$ cat config.mk
export PLATFORM = asap7
export DESIGN_NAME = idwt_1
export DESIGN_NICKNAME = d
export VERILOG_FILES = /design/src/rtl/dwt_pkg.sv /design/src/rtl/idwt53_lift.sv /design/src/rtl/idwt_1.sv
export SDC_FILE = /design/constraint.sdc
export NUM_CORES = 1
export LEC_CHECK = 0
export BUFFER_PORTS_ARGS = -buffer_cell BUFx4_ASAP7_75t_R
export CAP_MARGIN = 10
export CELL_PAD_IN_SITES_DETAIL_PLACEMENT = 1
export CELL_PAD_IN_SITES_GLOBAL_PLACEMENT = 1
export CORE_ASPECT_RATIO = 0.5
export CORE_UTILIZATION = 46
export CORNER = TC
export DETAILED_ROUTE_END_ITERATION = 8
export GPL_ROUTABILITY_DRIVEN = 0
export HOLD_SLACK_MARGIN = 3.0
export PLACE_DENSITY_LB_ADDON = 0.25
export SLEW_MARGIN = 30
export SYNTH_ARGS = -nofsm -noshare
export SYNTH_HDL_FRONTEND = slang
export SYNTH_SLANG_ARGS = --single-unit
export TNS_END_PERCENT = 5
$ cat constraint.sdc
# times in ps, capacitances in fF
create_clock -name clk -period 1360 [get_ports clk]
set_input_delay 272 -clock clk [delete_from_list [all_inputs] [get_ports clk]]
set_output_delay 272 -clock clk [all_outputs]
set_load 1 [all_outputs]
$ cat src/rtl/dwt_pkg.sv
// -----------------------------------------------------------------------------
// dwt_pkg
// Shared definitions for the LeGall 5/3 lifting blocks (forward and inverse).
//   DWT_WIDTH   : default signed sample/coefficient width
//   PRED_SHIFT  : predict step divisor as a right shift (floor /2)
//   UPD_OFFSET  : update step rounding offset (+2 before /4)
//   UPD_SHIFT   : update step divisor as a right shift (floor /4)
//   phase_e     : which half of a coefficient pair is expected next
//   floor_shr() : arithmetic right shift, i.e. division rounding toward -inf
// -----------------------------------------------------------------------------
package dwt_pkg;

  localparam int DWT_WIDTH  = 16;
  localparam int PRED_SHIFT = 1;
  localparam int UPD_OFFSET = 2;
  localparam int UPD_SHIFT  = 2;

  // Even frame index carries s(n), odd frame index carries d(n).
  typedef enum logic {
    EXP_S = 1'b0,
    EXP_D = 1'b1
  } phase_e;

  // Operates on a wide signed container so any block width fits; callers
  // sign-extend into it and cast the result back to their own sum width.
  function automatic logic signed [63:0] floor_shr(
    input logic signed [63:0] v,
    input int unsigned        sh
  );
    return v >>> sh;
  endfunction

endpackage

$ cat src/rtl/idwt53_lift.sv
// -----------------------------------------------------------------------------
// idwt53_lift
// Combinational inverse 5/3 lifting kernel for one coefficient pair.
//   i_s          : s(n)
//   i_d          : d(n)
//   i_d_prev     : d(n-1) (ignored when i_first)
//   i_x_prev     : x(2n-2) (only meaningful when not i_first)
//   i_first      : n == 0, selects symmetric extension d(-1) := d(0)
//   o_x_even     : x(2n)   = s(n) - floor((d(n-1)+d(n)+2)/4)
//   o_x_odd_prev : x(2n-1) = d(n-1) + floor((x(2n-2)+x(2n))/2)
// All sums are formed in WIDTH+2 bits and truncated back to WIDTH.
// -----------------------------------------------------------------------------
module idwt53_lift
  import dwt_pkg::*;
#(
  parameter int WIDTH = DWT_WIDTH
) (
  input  logic signed [WIDTH-1:0] i_s,
  input  logic signed [WIDTH-1:0] i_d,
  input  logic signed [WIDTH-1:0] i_d_prev,
  input  logic signed [WIDTH-1:0] i_x_prev,
  input  logic                    i_first,
  output logic signed [WIDTH-1:0] o_x_even,
  output logic signed [WIDTH-1:0] o_x_odd_prev
);

  localparam int SW = WIDTH + 2;

  logic signed [SW-1:0]    w_s_ext;
  logic signed [SW-1:0]    w_d_ext;
  logic signed [SW-1:0]    w_dp_ext;
  logic signed [SW-1:0]    w_xp_ext;
  logic signed [SW-1:0]    w_xe_ext;
  logic signed [SW-1:0]    w_upd_sum;
  logic signed [SW-1:0]    w_upd_q;
  logic signed [SW-1:0]    w_pred_sum;
  logic signed [SW-1:0]    w_pred_q;
  logic signed [WIDTH-1:0] w_x_even;

  assign w_s_ext  = SW'(i_s);
  assign w_d_ext  = SW'(i_d);
  // Left boundary: mirror d(0) into the missing d(-1).
  assign w_dp_ext = i_first ? SW'(i_d) : SW'(i_d_prev);
  assign w_xp_ext = SW'(i_x_prev);

  // Update step (undo): x(2n) = s(n) - floor((d(n-1) + d(n) + 2) / 4)
  assign w_upd_sum = w_dp_ext + w_d_ext + SW'(UPD_OFFSET);
  assign w_upd_q   = SW'(floor_shr(64'(w_upd_sum), UPD_SHIFT));
  assign w_x_even  = WIDTH'(w_s_ext - w_upd_q);

  // Predict step (undo) uses the truncated x(2n), identical to what gets
  // stored as x_prev for the next pair.
  assign w_xe_ext   = SW'(w_x_even);
  assign w_pred_sum = w_xp_ext + w_xe_ext;
  assign w_pred_q   = SW'(floor_shr(64'(w_pred_sum), PRED_SHIFT));

  assign o_x_even     = w_x_even;
  assign o_x_odd_prev = WIDTH'(SW'(i_d_prev) + w_pred_q);

endmodule

$ cat src/rtl/idwt_1.sv
// -----------------------------------------------------------------------------
// idwt_1
// Single-level inverse LeGall 5/3 integer lifting transform (streaming).
// Takes a frame of NUMEL interleaved coefficients s0,d0,s1,d1,... and emits
// NUMEL reconstructed samples x0..x(NUMEL-1) in natural order, 3 cycles of
// latency per sample under contiguous input.
//   clk     : rising-edge clock
//   rst     : asynchronous active-low reset
//   valid_i : din carries a coefficient this cycle
//   din     : signed coefficient (even index s(n), odd index d(n))
//   valid_o : dout carries a reconstructed sample this cycle
//   dout    : signed reconstructed sample (holds while valid_o is low)
//   last_o  : marks x(NUMEL-1)
// -----------------------------------------------------------------------------
module idwt_1
  import dwt_pkg::*;
#(
  parameter int WIDTH = DWT_WIDTH,
  parameter int NUMEL = 512
) (
  input  logic                    clk,
  input  logic                    rst,
  input  logic                    valid_i,
  input  logic signed [WIDTH-1:0] din,
  output logic                    valid_o,
  output logic signed [WIDTH-1:0] dout,
  output logic                    last_o
);

  localparam int IDX_W = (NUMEL > 2) ? $clog2(NUMEL) : 1;
  localparam int SW    = WIDTH + 2;

  // Frame position and lifting history
  logic [IDX_W-1:0]        r_idx;
  logic signed [WIDTH-1:0] r_s;
  logic signed [WIDTH-1:0] r_d_prev;
  logic signed [WIDTH-1:0] r_x_prev;

  // Emit shift register. Slot 0 is what is on the output this cycle; slot 1
  // and slot 2 are due one and two cycles later. r_dout carries slot 0's
  // sample so that it can hold its value while nothing is emitted.
  logic                    r_vld0, r_vld1, r_vld2;
  logic                    r_last0, r_last1, r_last2;
  logic signed [WIDTH-1:0] r_dout;
  logic signed [WIDTH-1:0] r_x1, r_x2;

  phase_e                  w_phase;
  logic                    w_idx_wrap;
  logic                    w_s_acc;
  logic                    w_d_acc;
  logic                    w_first;
  logic                    w_last_pair;
  logic signed [WIDTH-1:0] w_x_even;
  logic signed [WIDTH-1:0] w_x_odd_prev;
  logic signed [WIDTH-1:0] w_x_last;

  logic                    w_nx_vld0, w_nx_vld1, w_nx_vld2;
  logic                    w_nx_last0, w_nx_last1, w_nx_last2;
  logic signed [WIDTH-1:0] w_nx_x0, w_nx_x1, w_nx_x2;

  assign w_phase     = phase_e'(r_idx[0]);
  assign w_idx_wrap  = (r_idx == IDX_W'(NUMEL - 1));
  assign w_s_acc     = valid_i && (w_phase == EXP_S);
  assign w_d_acc     = valid_i && (w_phase == EXP_D);
  assign w_first     = (r_idx == IDX_W'(1));
  assign w_last_pair = w_idx_wrap;

  idwt53_lift #(
    .WIDTH (WIDTH)
  ) u_lift (
    .i_s          (r_s),
    .i_d          (din),
    .i_d_prev     (r_d_prev),
    .i_x_prev     (r_x_prev),
    .i_first      (w_first),
    .o_x_even     (w_x_even),
    .o_x_odd_prev (w_x_odd_prev)
  );

  // Right boundary: mirrored x(NUMEL) equals x(NUMEL-2), so the predict
  // average collapses to x(NUMEL-2) itself.
  assign w_x_last = WIDTH'(SW'(din) + SW'(w_x_even));

  // Index counter: advances only on accepted coefficients, wraps per frame.
  always_ff @(posedge clk or negedge rst) begin
    if (!rst) begin
      r_idx <= '0;
    end else if (valid_i) begin
      r_idx <= w_idx_wrap ? '0 : r_idx + IDX_W'(1);
    end
  end

  // Lifting history
  always_ff @(posedge clk or negedge rst) begin
    if (!rst) begin
      r_s      <= '0;
      r_d_prev <= '0;
      r_x_prev <= '0;
    end else begin
      if (w_s_acc) begin
        r_s <= din;
      end
      if (w_d_acc) begin
        r_d_prev <= din;
        r_x_prev <= w_x_even;
      end
    end
  end

  // Emit schedule. Default is a plain shift toward slot 0. A d-accept loads
  // x(2n-1) into slot 0, x(2n) into slot 1 and, at the end of a frame,
  // x(NUMEL-1) into slot 2. For n == 0 slot 0 instead keeps the shifted
  // entry, which is the previous frame's tail sample when frames run
  // back to back. For n > 0 the shifted entry is always empty because the
  // previous d-accept was at least two cycles earlier and was not a frame end.
  always_comb begin
    w_nx_vld0  = r_vld1;
    w_nx_last0 = r_last1;
    w_nx_x0    = r_x1;
    w_nx_vld1  = r_vld2;
    w_nx_last1 = r_last2;
    w_nx_x1    = r_x2;
    w_nx_vld2  = 1'b0;
    w_nx_last2 = 1'b0;
    w_nx_x2    = r_x2;
    if (w_d_acc) begin
      if (!w_first) begin
        w_nx_vld0  = 1'b1;
        w_nx_last0 = 1'b0;
        w_nx_x0    = w_x_odd_prev;
      end
      w_nx_vld1  = 1'b1;
      w_nx_last1 = 1'b0;
      w_nx_x1    = w_x_even;
      w_nx_vld2  = w_last_pair;
      w_nx_last2 = w_last_pair;
      w_nx_x2    = w_x_last;
    end
  end

  always_ff @(posedge clk or negedge rst) begin
    if (!rst) begin
      r_vld0  <= 1'b0;
      r_vld1  <= 1'b0;
      r_vld2  <= 1'b0;
      r_last0 <= 1'b0;
      r_last1 <= 1'b0;
      r_last2 <= 1'b0;
      r_dout  <= '0;
      r_x1    <= '0;
      r_x2    <= '0;
    end else begin
      r_vld0  <= w_nx_vld0;
      r_vld1  <= w_nx_vld1;
      r_vld2  <= w_nx_vld2;
      r_last0 <= w_nx_vld0 && w_nx_last0;
      r_last1 <= w_nx_last1;
      r_last2 <= w_nx_last2;
      r_x1    <= w_nx_x1;
      r_x2    <= w_nx_x2;
      if (w_nx_vld0) begin
        r_dout <= w_nx_x0;
      end
    end
  end

  assign valid_o = r_vld0;
  assign last_o  = r_last0;
  assign dout    = r_dout;

endmodule

==> results.cfg, run 1 <==
[run_status]
status = complete, no violations

[drt]
wl_m4_um = 228
wl_per_cell_um = 2.49
drcViolationCount = 0
drtIter0Drc = 356
wl_m3_um = 1980
ant_nets = 0
m2_length_um = 1400
avgViaCountPerCell = 8.22
routed_wl_um = 3670
num_vias = 12100
first_pass_iters = 4

[clock_network]
cts_buffers = 9
cts_sinks = 110
htree_levels = 3
holdBufCountCts = 0
cts_tree = built
clk_latency_ps = 63
clkTransAtPathRegs_ps = 23
cts_root_buf = BUFx8
clockBufferDepth = 2

[floorplanning]
rows = 48
design.die.area_um2 = 424
core-area_um2 = 338
die_y_um = 15.1
start_util_pct = 46.5
pin_count = 37
die_w_um = 28.2

[worst_setup_path]
critPathKind = input pin to flip-flop
slowest_stage = FAx1
crit_path_end_kind = flip-flop
critical_path_arrival_ps = 1401
crit_top_cell = OA211x2
cpPeakStageDelay_ps = 64
required_ps = 1403
start_kind = input pin
path_max_fanout = 4

[synth]
synth_area_per_cell_um2 = 0.131
async_flop_share_pct = 100
ys.flop_type = DFFASRHQNx1
ys_seq_elements = 110
seq_area_frac_synth_pct = 26.5
synth_cells = 1199
synth_area_um2 = 157
ys_warn_count = 1
synth_cell_types = 48

[global_route]
grt_pass1_wl_um = 5700
grt_use_total_pct = 10.3
grt-ovfl-total = 0
first_global_vias = 11100
grt_max_degree = 66

[job]
drv_cap = 0

[sta]
finalCriticalPeriod_ps = 1358
fin_tns_setup_ps = 0
setup_viol = 0
clock_skew_ps = 7.26
timing.fmax_mhz = 736
grt_setup_unrepaired = true
slew_violations = 0
hold_violations = 0
worstMarginPinSlew_ps = 200
worst_slew_margin_rel_pct = 37.5
finalCritPeriodShare_pct = 99.9

[cells_and_area]
finalNonFillerCells = 1474
antennaDiodeCount = 0
area_delta_synth_final_pct = 9.80
drive_gt1_share_pct = 35.5
final_cell_mix = 130 x AO21x1, 110 x DFFASRHQNx1, 110 x TIEHIx1
fin_area_um2 = 173
fillers = 2332
nets = 1388
mostFrequentLayoutCell = AO21x1

[min_path]
hp-class = flip-flop to flip-flop

[placed_design]
port_buffers = 36
placed_area_um2 = 169
dpl.cell_count = 1450
dp_hpwl_um = 2860
final timing paths:
| check | from | end | cells after the start | slack (ps) |
|---|---|---|---|---|
| min reg2reg | r_x2[15] | r_x1[15] | 1 | 56 |
| max reg2reg | r_idx[5] | dout[15] | 37 | 64 |
| min | r_x2[15] | r_x1[15] | 1 | 56 |
| min in group asynchronous | rst | r_s[14] | 1 | 227 |
| max in group asynchronous | rst | r_d_prev[2] | 4 | 968 |
| max | din[1] | dout[15] | 37 | 2 |
per-stage QoR:
stage | util (%) | worst slack (ps) | hold slack (ps)
final | 51.1 | 1.57 | 56.2
after CTS | 50.7 | 1.53 | 57.0
after global placement | 49.8 | -53.3 | 57.0
after detailed placement | 49.9 | -74.7 | 57.4
after global routing | 51.1 | -22.7 | 57.7
after floorplan | - | -45.4 | 55.1
sequential cells by signal, indices dropped and copies added, names as in the netlist:
| name | cells |
|---|---|
| r_x_prev | 16 |
| dout | 16 |
| valid_o | 1 |
| r_last1 | 1 |
| r_d_prev | 16 |
| r_vld1 | 1 |
| r_last2 | 1 |
| r_x2 | 16 |
| r_s | 16 |
| r_idx | 9 |
| r_x1 | 16 |
| last_o | 1 |
synthesized netlist by cell type, types with 37 or more instances:
master | number | share of area [%]
XNOR2x2 | 74 | 7.5
AO21x1 | 130 | 7.2
BUFx2 | 55 | 2.5
INVx1 | 101 | 2.8
AND2x2 | 59 | 3.3
OA21x2 | 54 | 3.5
DFFASRHQNx1 | 110 | 27
OR3x1 | 37 | 2.1
AND3x1 | 50 | 2.8
NAND2x1 | 81 | 4.5
NOR2x1 | 40 | 2.2
OA211x2 | 45 | 3.3
final cells by class:
class / instances / area, um^2 / area share [%]
clock buffers: 11 / 1.92 / 1.11
clock inverters: 5 / 0.598 / 0.346
inverters: 101 / 4.46 / 2.58
multi-input cells: 916 / 106 / 61.1
flip-flops and latches: 110 / 41.7 / 24.1
well taps: 121 / 3.53 / 2.04
tie cells: 110 / 4.81 / 2.79
repair buffers: 100 / 10.1 / 5.84
kinds of logic (layout without fill, tap and decap cells):
kind of cell	after synthesis	in the layout	synth area share (%)
AOI/OAI and AO/OA	366	366	27.5
xor gates and xnor gates	102	102	10.4
adders and majority gates	55	55	5.56
buffers and inverters	172	217	6.49
DFF	110	110	26.5
other	1	110	0.0278
and+or+nand+nor	393	393	23.4
per-layer routing:
layer	share of wire (%)	vias up	global-route usage [%]
M1	-	4437	-
M2	38	7058	23.3
M3	54	566	23.0
M4	6.2	62	1.90
M5	1.7	0	1.61
M6	0	0	0
M7	0	-	0
repair_timing:
item	in CTS	in global routing
endpoints found under the hold margin	0	0
setup buffers	2	4
setup endpoints to repair	2	4
gates resized for setup	0	10
pin swaps	2	37
worst max-delay path: cells and delay by family:
family | cells | cell delay, ps
AO/OA/AOI/OAI | 14 | 423
AND/OR/NAND/NOR | 11 | 338
adder cells (fa/ha/maj) | 6 | 222
buffers and inverters | 4 | 95
XOR/XNOR | 2 | 46
Power of run 1 is left out: the tool's default activity adds up to more than one toggle a clock period on the data nets, which glitch-free logic cannot reach.
==> inputs of run 2 (changes only) <==
--- a/config.mk
+++ b/config.mk
@@ -5,6 +5,7 @@
 export SDC_FILE = /design/constraint.sdc
 export NUM_CORES = 1
 export LEC_CHECK = 0
+export ABC_AREA = 1
 export BUFFER_PORTS_ARGS = -buffer_cell BUFx4_ASAP7_75t_R
 export CAP_MARGIN = 10
 export CELL_PAD_IN_SITES_DETAIL_PLACEMENT = 1
==> run 2 against run 1 <==
  * Fmax is 13% higher
  * Register-to-register slack improved by 140 ps
  * Clock-buffer cell count is 2 lower
  * Largest cell class unchanged
  * Highest routed layer unchanged
==> results.cfg, run 2 <==
[clock_network]
clk_latency_ps = 62
cts_buffers = 9
cts_root_buf = BUFx8
cts_resized = 0
cts_sinks = 110
clkTransAtPathRegs_ps = 21
holdBufCountCts = 0
htree_levels = 3
clockBufferDepth = 2
cts_tree = built
post-cts-setup-buffers = 0

[min_path]
whs_path_depth = 1
hp-class = flip-flop to flip-flop

[floorplanning]
design.die.area_um2 = 401
core-area_um2 = 314
start_util_pct = 47.1
rows = 46
pin_count = 37
die_y_um = 14.7
die_w_um = 27.3

[global_route]
grt_pass1_wl_um = 5180
grt-ovfl-total = 0
grt_max_degree = 64
grt_use_total_pct = 10.3
first_global_vias = 9923

[drt]
routed_wl_um = 3260
num_vias = 10400
wl_per_cell_um = 2.24
ant_nets = 0
drtIter0Drc = 200
first_pass_iters = 3
drcViolationCount = 0
avgViaCountPerCell = 7.13

[synth]
synth_area_per_cell_um2 = 0.123
ys_seq_elements = 110
synth_area_um2 = 148
seq_area_frac_synth_pct = 28.2
ys_warn_count = 1
async_flop_share_pct = 100
synth_cells = 1200
synth_cell_types = 36
yosys-top-cells-count = 187 x INVx1, 165 x NOR2x1, 122 x NAND2x1
ys.flop_type = DFFASRHQNx1
yosysMostFrequentCell = INVx1
synthTopCellsByArea = DFFASRHQNx1 28%, NOR2x1 9.8%, OAI21x1 9.3%
synth_top_area_share_pct = 28.2
synth_top_area_cell = DFFASRHQNx1

[cells_and_area]
drive_gt1_share_pct = 15.2
multi_input_comb_area_um2 = 95.0
final_cell_mix = 187 x INVx1, 165 x NOR2x1, 122 x NAND2x1
mostFrequentLayoutCell = INVx1
area_delta_synth_final_pct = 8.36
nets = 1374
antennaDiodeCount = 0
fillers = 2262
ff_latch_area_um2 = 41.7
postLayoutCoreUtil_pct = 51.0

[worst_setup_path]
critical_path_arrival_ps = 1240
reg2reg_slack_ps = 204
reg2reg_to = dout[15]
critPathKind = input pin to flip-flop
cpPeakStageDelay_ps = 87
path_max_fanout = 6
slowest_stage = FAx1
crit_top_cell = INVx1
crit_path_end_kind = flip-flop
reg2reg_depth = 35
r2r_start = r_idx[2]
cp-endpoint = dout[15]
required_ps = 1401
start_kind = input pin
crit_path_start = din[2]

[placed_design]
port_buffers = 36
dp_hpwl_um = 2720

[sta]
finalCritPeriodShare_pct = 88.1
timing.fmax_mhz = 834
hold_violations = 0
setup_viol = 0
clock_skew_ps = 5.66
grt_setup_unrepaired = false
finalCriticalPeriod_ps = 1199
fin_tns_setup_ps = 0
worst_slew_margin_rel_pct = 38.9
slew_violations = 0
worstMarginPinSlew_ps = 196

[job]
drv_cap = 0

[run_status]
status = complete, no violations
-- run 2: layout make-up --
cell class / instances / area share [%]
Clock buffer: 9 / 0.983
Tap cell: 116 / 2.11
Clock inverter: 6 / 0.483
Tie cell: 110 / 3.00
Timing Repair Buffer: 41 / 2.57
Multi-Input combinational cell: 864 / 59.3
Inverter: 198 / 5.51
Sequential cell: 110 / 26.0
-- run 2: worst max-delay path, delay by kind of cell --
kind	cells	cell delay, ps
buf+inv	9	206
fa+ha+maj	8	379
simple gates	8	172
compound gates	9	203
-- run 2: cells by family (layout without fill, tap and decap cells) --
group	Yosys count	count (layout)	share of synthesized area [%]
buffers and inverters	225	254	7.50
AND/OR/NAND/NOR	406	406	26.8
AO/OA/AOI/OAI	375	375	27.9
adder cells (fa/ha/maj)	28	28	3.52
XOR/XNOR	55	55	6.01
flip-flops	110	110	28.2
other	1	110	0.0296
-- run 2: worst min-delay path by stage --
| stage | endpoint | from | slack [ps] |
|---|---|---|---|
| after global placement | r_x2[9] | r_x2[9] | 56 |
| after detailed placement | r_x2[10] | r_x2[10] | 57 |
| final | r_vld1 | r_last2 | 54 |
| after CTS | r_vld1 | r_last2 | 53 |
| after floorplan | r_x2[10] | r_x2[10] | 55 |
| after global routing | r_vld1 | r_last2 | 54 |
-- run 2: layer usage --
layer  wire length [um]  GRT usage [%]
M6                    0              0
M2                 1370           25.6
M4                  241           2.24
M3                 1610           20.7
M7                    0              0
M5                   44           1.41
-- run 2: per-stage QoR --
| stage | hold slack [ps] | setup slack, ps | cells | instance area (um^2) |
|---|---|---|---|---|
| floorplan | 54.8 | 167 | 1309 | 153 |
| detailed placement | 57.3 | 94.5 | 1439 | 158 |
| CTS | 53.1 | 160 | 1454 | 160 |
| global placement | 56.5 | 122 | 1439 | 158 |
| finish | 53.6 | 161 | 1454 | 160 |
| global route | 54.4 | 116 | 1454 | 160 |
Power of run 2 is left out for the same reason.
==> inputs of run 3 (changes only) <==
--- a/config.mk
+++ b/config.mk
@@ -11,12 +11,14 @@
 export CELL_PAD_IN_SITES_DETAIL_PLACEMENT = 1
 export CELL_PAD_IN_SITES_GLOBAL_PLACEMENT = 1
 export CORE_ASPECT_RATIO = 0.5
+export CORE_MARGIN = 1
 export CORE_UTILIZATION = 46
 export CORNER = TC
 export DETAILED_ROUTE_END_ITERATION = 8
 export GPL_ROUTABILITY_DRIVEN = 0
 export HOLD_SLACK_MARGIN = 3.0
 export PLACE_DENSITY_LB_ADDON = 0.25
+export RECOVER_POWER = 100
 export SLEW_MARGIN = 30
 export SYNTH_ARGS = -nofsm -noshare
 export SYNTH_HDL_FRONTEND = slang
==> run 3 against run 2 <==
  * The run now ends with slew limit unresolved
  * Design area down 0.11%
  * Largest cell class unchanged
  * Worst setup slack got worse by 0.53 ps
  * Highest routed layer unchanged
  * First-iteration DRC count increased by 1.0%
  * Wire length about the same
==> results.cfg, run 3 (synthesized netlist as in run 2, its figures left out) <==
[worst_setup_path]
required_ps = 1401
crit_top_cell = INVx1
start_kind = input pin
path_max_fanout = 6
critical_path_arrival_ps = 1240
cpPeakStageDelay_ps = 87
critPathKind = input pin to flip-flop
crit_path_end_kind = flip-flop
slowest_stage = FAx1

[global_route]
grt_use_m2_pct = 25.6
grt_pass1_wl_um = 5180
grt-ovfl-total = 0
grt_util_m3_pct = 20.7
grt_max_degree = 64
grt_use_total_pct = 10.3
grt_busiest_layer = M2
use_m4_pct = 2.24
first_global_vias = 9923

[cells_and_area]
area_delta_synth_final_pct = 8.24
nets = 1374
multi_input_comb_area_um2 = 94.9
fillers = 2264
ff_latch_area_um2 = 41.7
drive_gt1_share_pct = 15.1
mostFrequentLayoutCell = INVx1
final_cell_mix = 188 x INVx1, 165 x NOR2x1, 123 x NAND2x1
antennaDiodeCount = 0

[drt]
drtIter0Drc = 202
drcViolationCount = 0
wl_per_cell_um = 2.24
avgViaCountPerCell = 7.15
ant_nets = 0
routed_wl_um = 3260
first_pass_iters = 3
num_vias = 10400

[sta]
hold_violations = 0
setup_viol = 0
finalCritPeriodShare_pct = 88.2
fin_tns_setup_ps = 0
holdWs_ps = 53.5
grt_setup_unrepaired = false
timing.fmax_mhz = 834
clock_skew_ps = 5.13
slew_violations = 16
worstMarginPinSlew_ps = 323
finalCriticalPeriod_ps = 1199
worst_slew_margin_rel_pct = -0.807

[clock_network]
clk_latency_ps = 61
clkTransAtPathRegs_ps = 21
cts_buffers = 9
cts_resized = 0
holdBufCountCts = 0
cts_sinks = 110
htree_levels = 3
cts_root_buf = BUFx8
cts_tree = built
post-cts-setup-buffers = 0
clockBufferDepth = 2

[run_status]
violations = slew limit
status = finished with violations

[placed_design]
port_buffers = 36
dp_hpwl_um = 2720

[min_path]
hp-class = flip-flop to flip-flop

[job]
drv_cap = 0

[floorplanning]
die_w_um = 27.3
design.die.area_um2 = 401
rows = 46
core-area_um2 = 314
pin_count = 37
die_y_um = 14.7
start_util_pct = 47.1
-- run 3: cell count changes in the layout (fill, tap and decap cells not counted) --
cell	delta
BUFx2	+6
BUFx3	-5
BUFx4	-1
INVx1	+1
INVx2	-1
NAND2x1	+1
NAND2x2	-1
-- run 3: final timing paths --
check,start,endpoint,slack [ps],cells past startpoint
setup / recovery,din[2],dout[15],161,34
min in group asynchronous,rst,r_idx[7],265,1
hold reg to reg,r_last2,r_vld1,53,1
setup reg to reg,r_idx[2],dout[15],204,35
max in group asynchronous,rst,r_x1[6],881,2
hold / removal,r_last2,r_vld1,53,1
-- run 3: layout make-up --
type                       instances  area share, %
multi-input combinational        864           59.3
tap                              116           2.11
clock buffer                       9          0.984
inverter                         198           5.50
sequential                       110           26.1
timing repair buffer              41           2.51
clock inverter                     6          0.483
tie                              110           3.01
-- run 3: layer usage --
metal,vias to the layer above,wire [um]
M3,425,1610
M6,0,0
M4,46,250
M1,3951,-
M2,5974,1360
M7,-,0
M5,0,44
-- run 3: per-stage QoR --
| step | util [%] | area (um^2) | setup WS (ps) | std cells |
|---|---|---|---|---|
| 2_1_floorplan | - | 153 | 167 | 1309 |
| 3_3_place_gp | 50.3 | 158 | 122 | 1439 |
| 3_5_place_dp | 50.3 | 158 | 94.5 | 1439 |
| 4_1_cts | 51.0 | 160 | 160 | 1454 |
| 5_1_grt | 51.0 | 160 | 115 | 1454 |
| 6_report | 51.0 | 160 | 161 | 1454 |
-- run 3: critical path, delay by kind of cell --
| family | cells | cell delay, ps |
|---|---|---|
| and+or+nand+nor | 8 | 172 |
| buffers and inverters | 9 | 206 |
| adders and majority gates | 8 | 380 |
| AOI/OAI and AO/OA | 9 | 203 |
Power of run 3 is left out for the same reason.
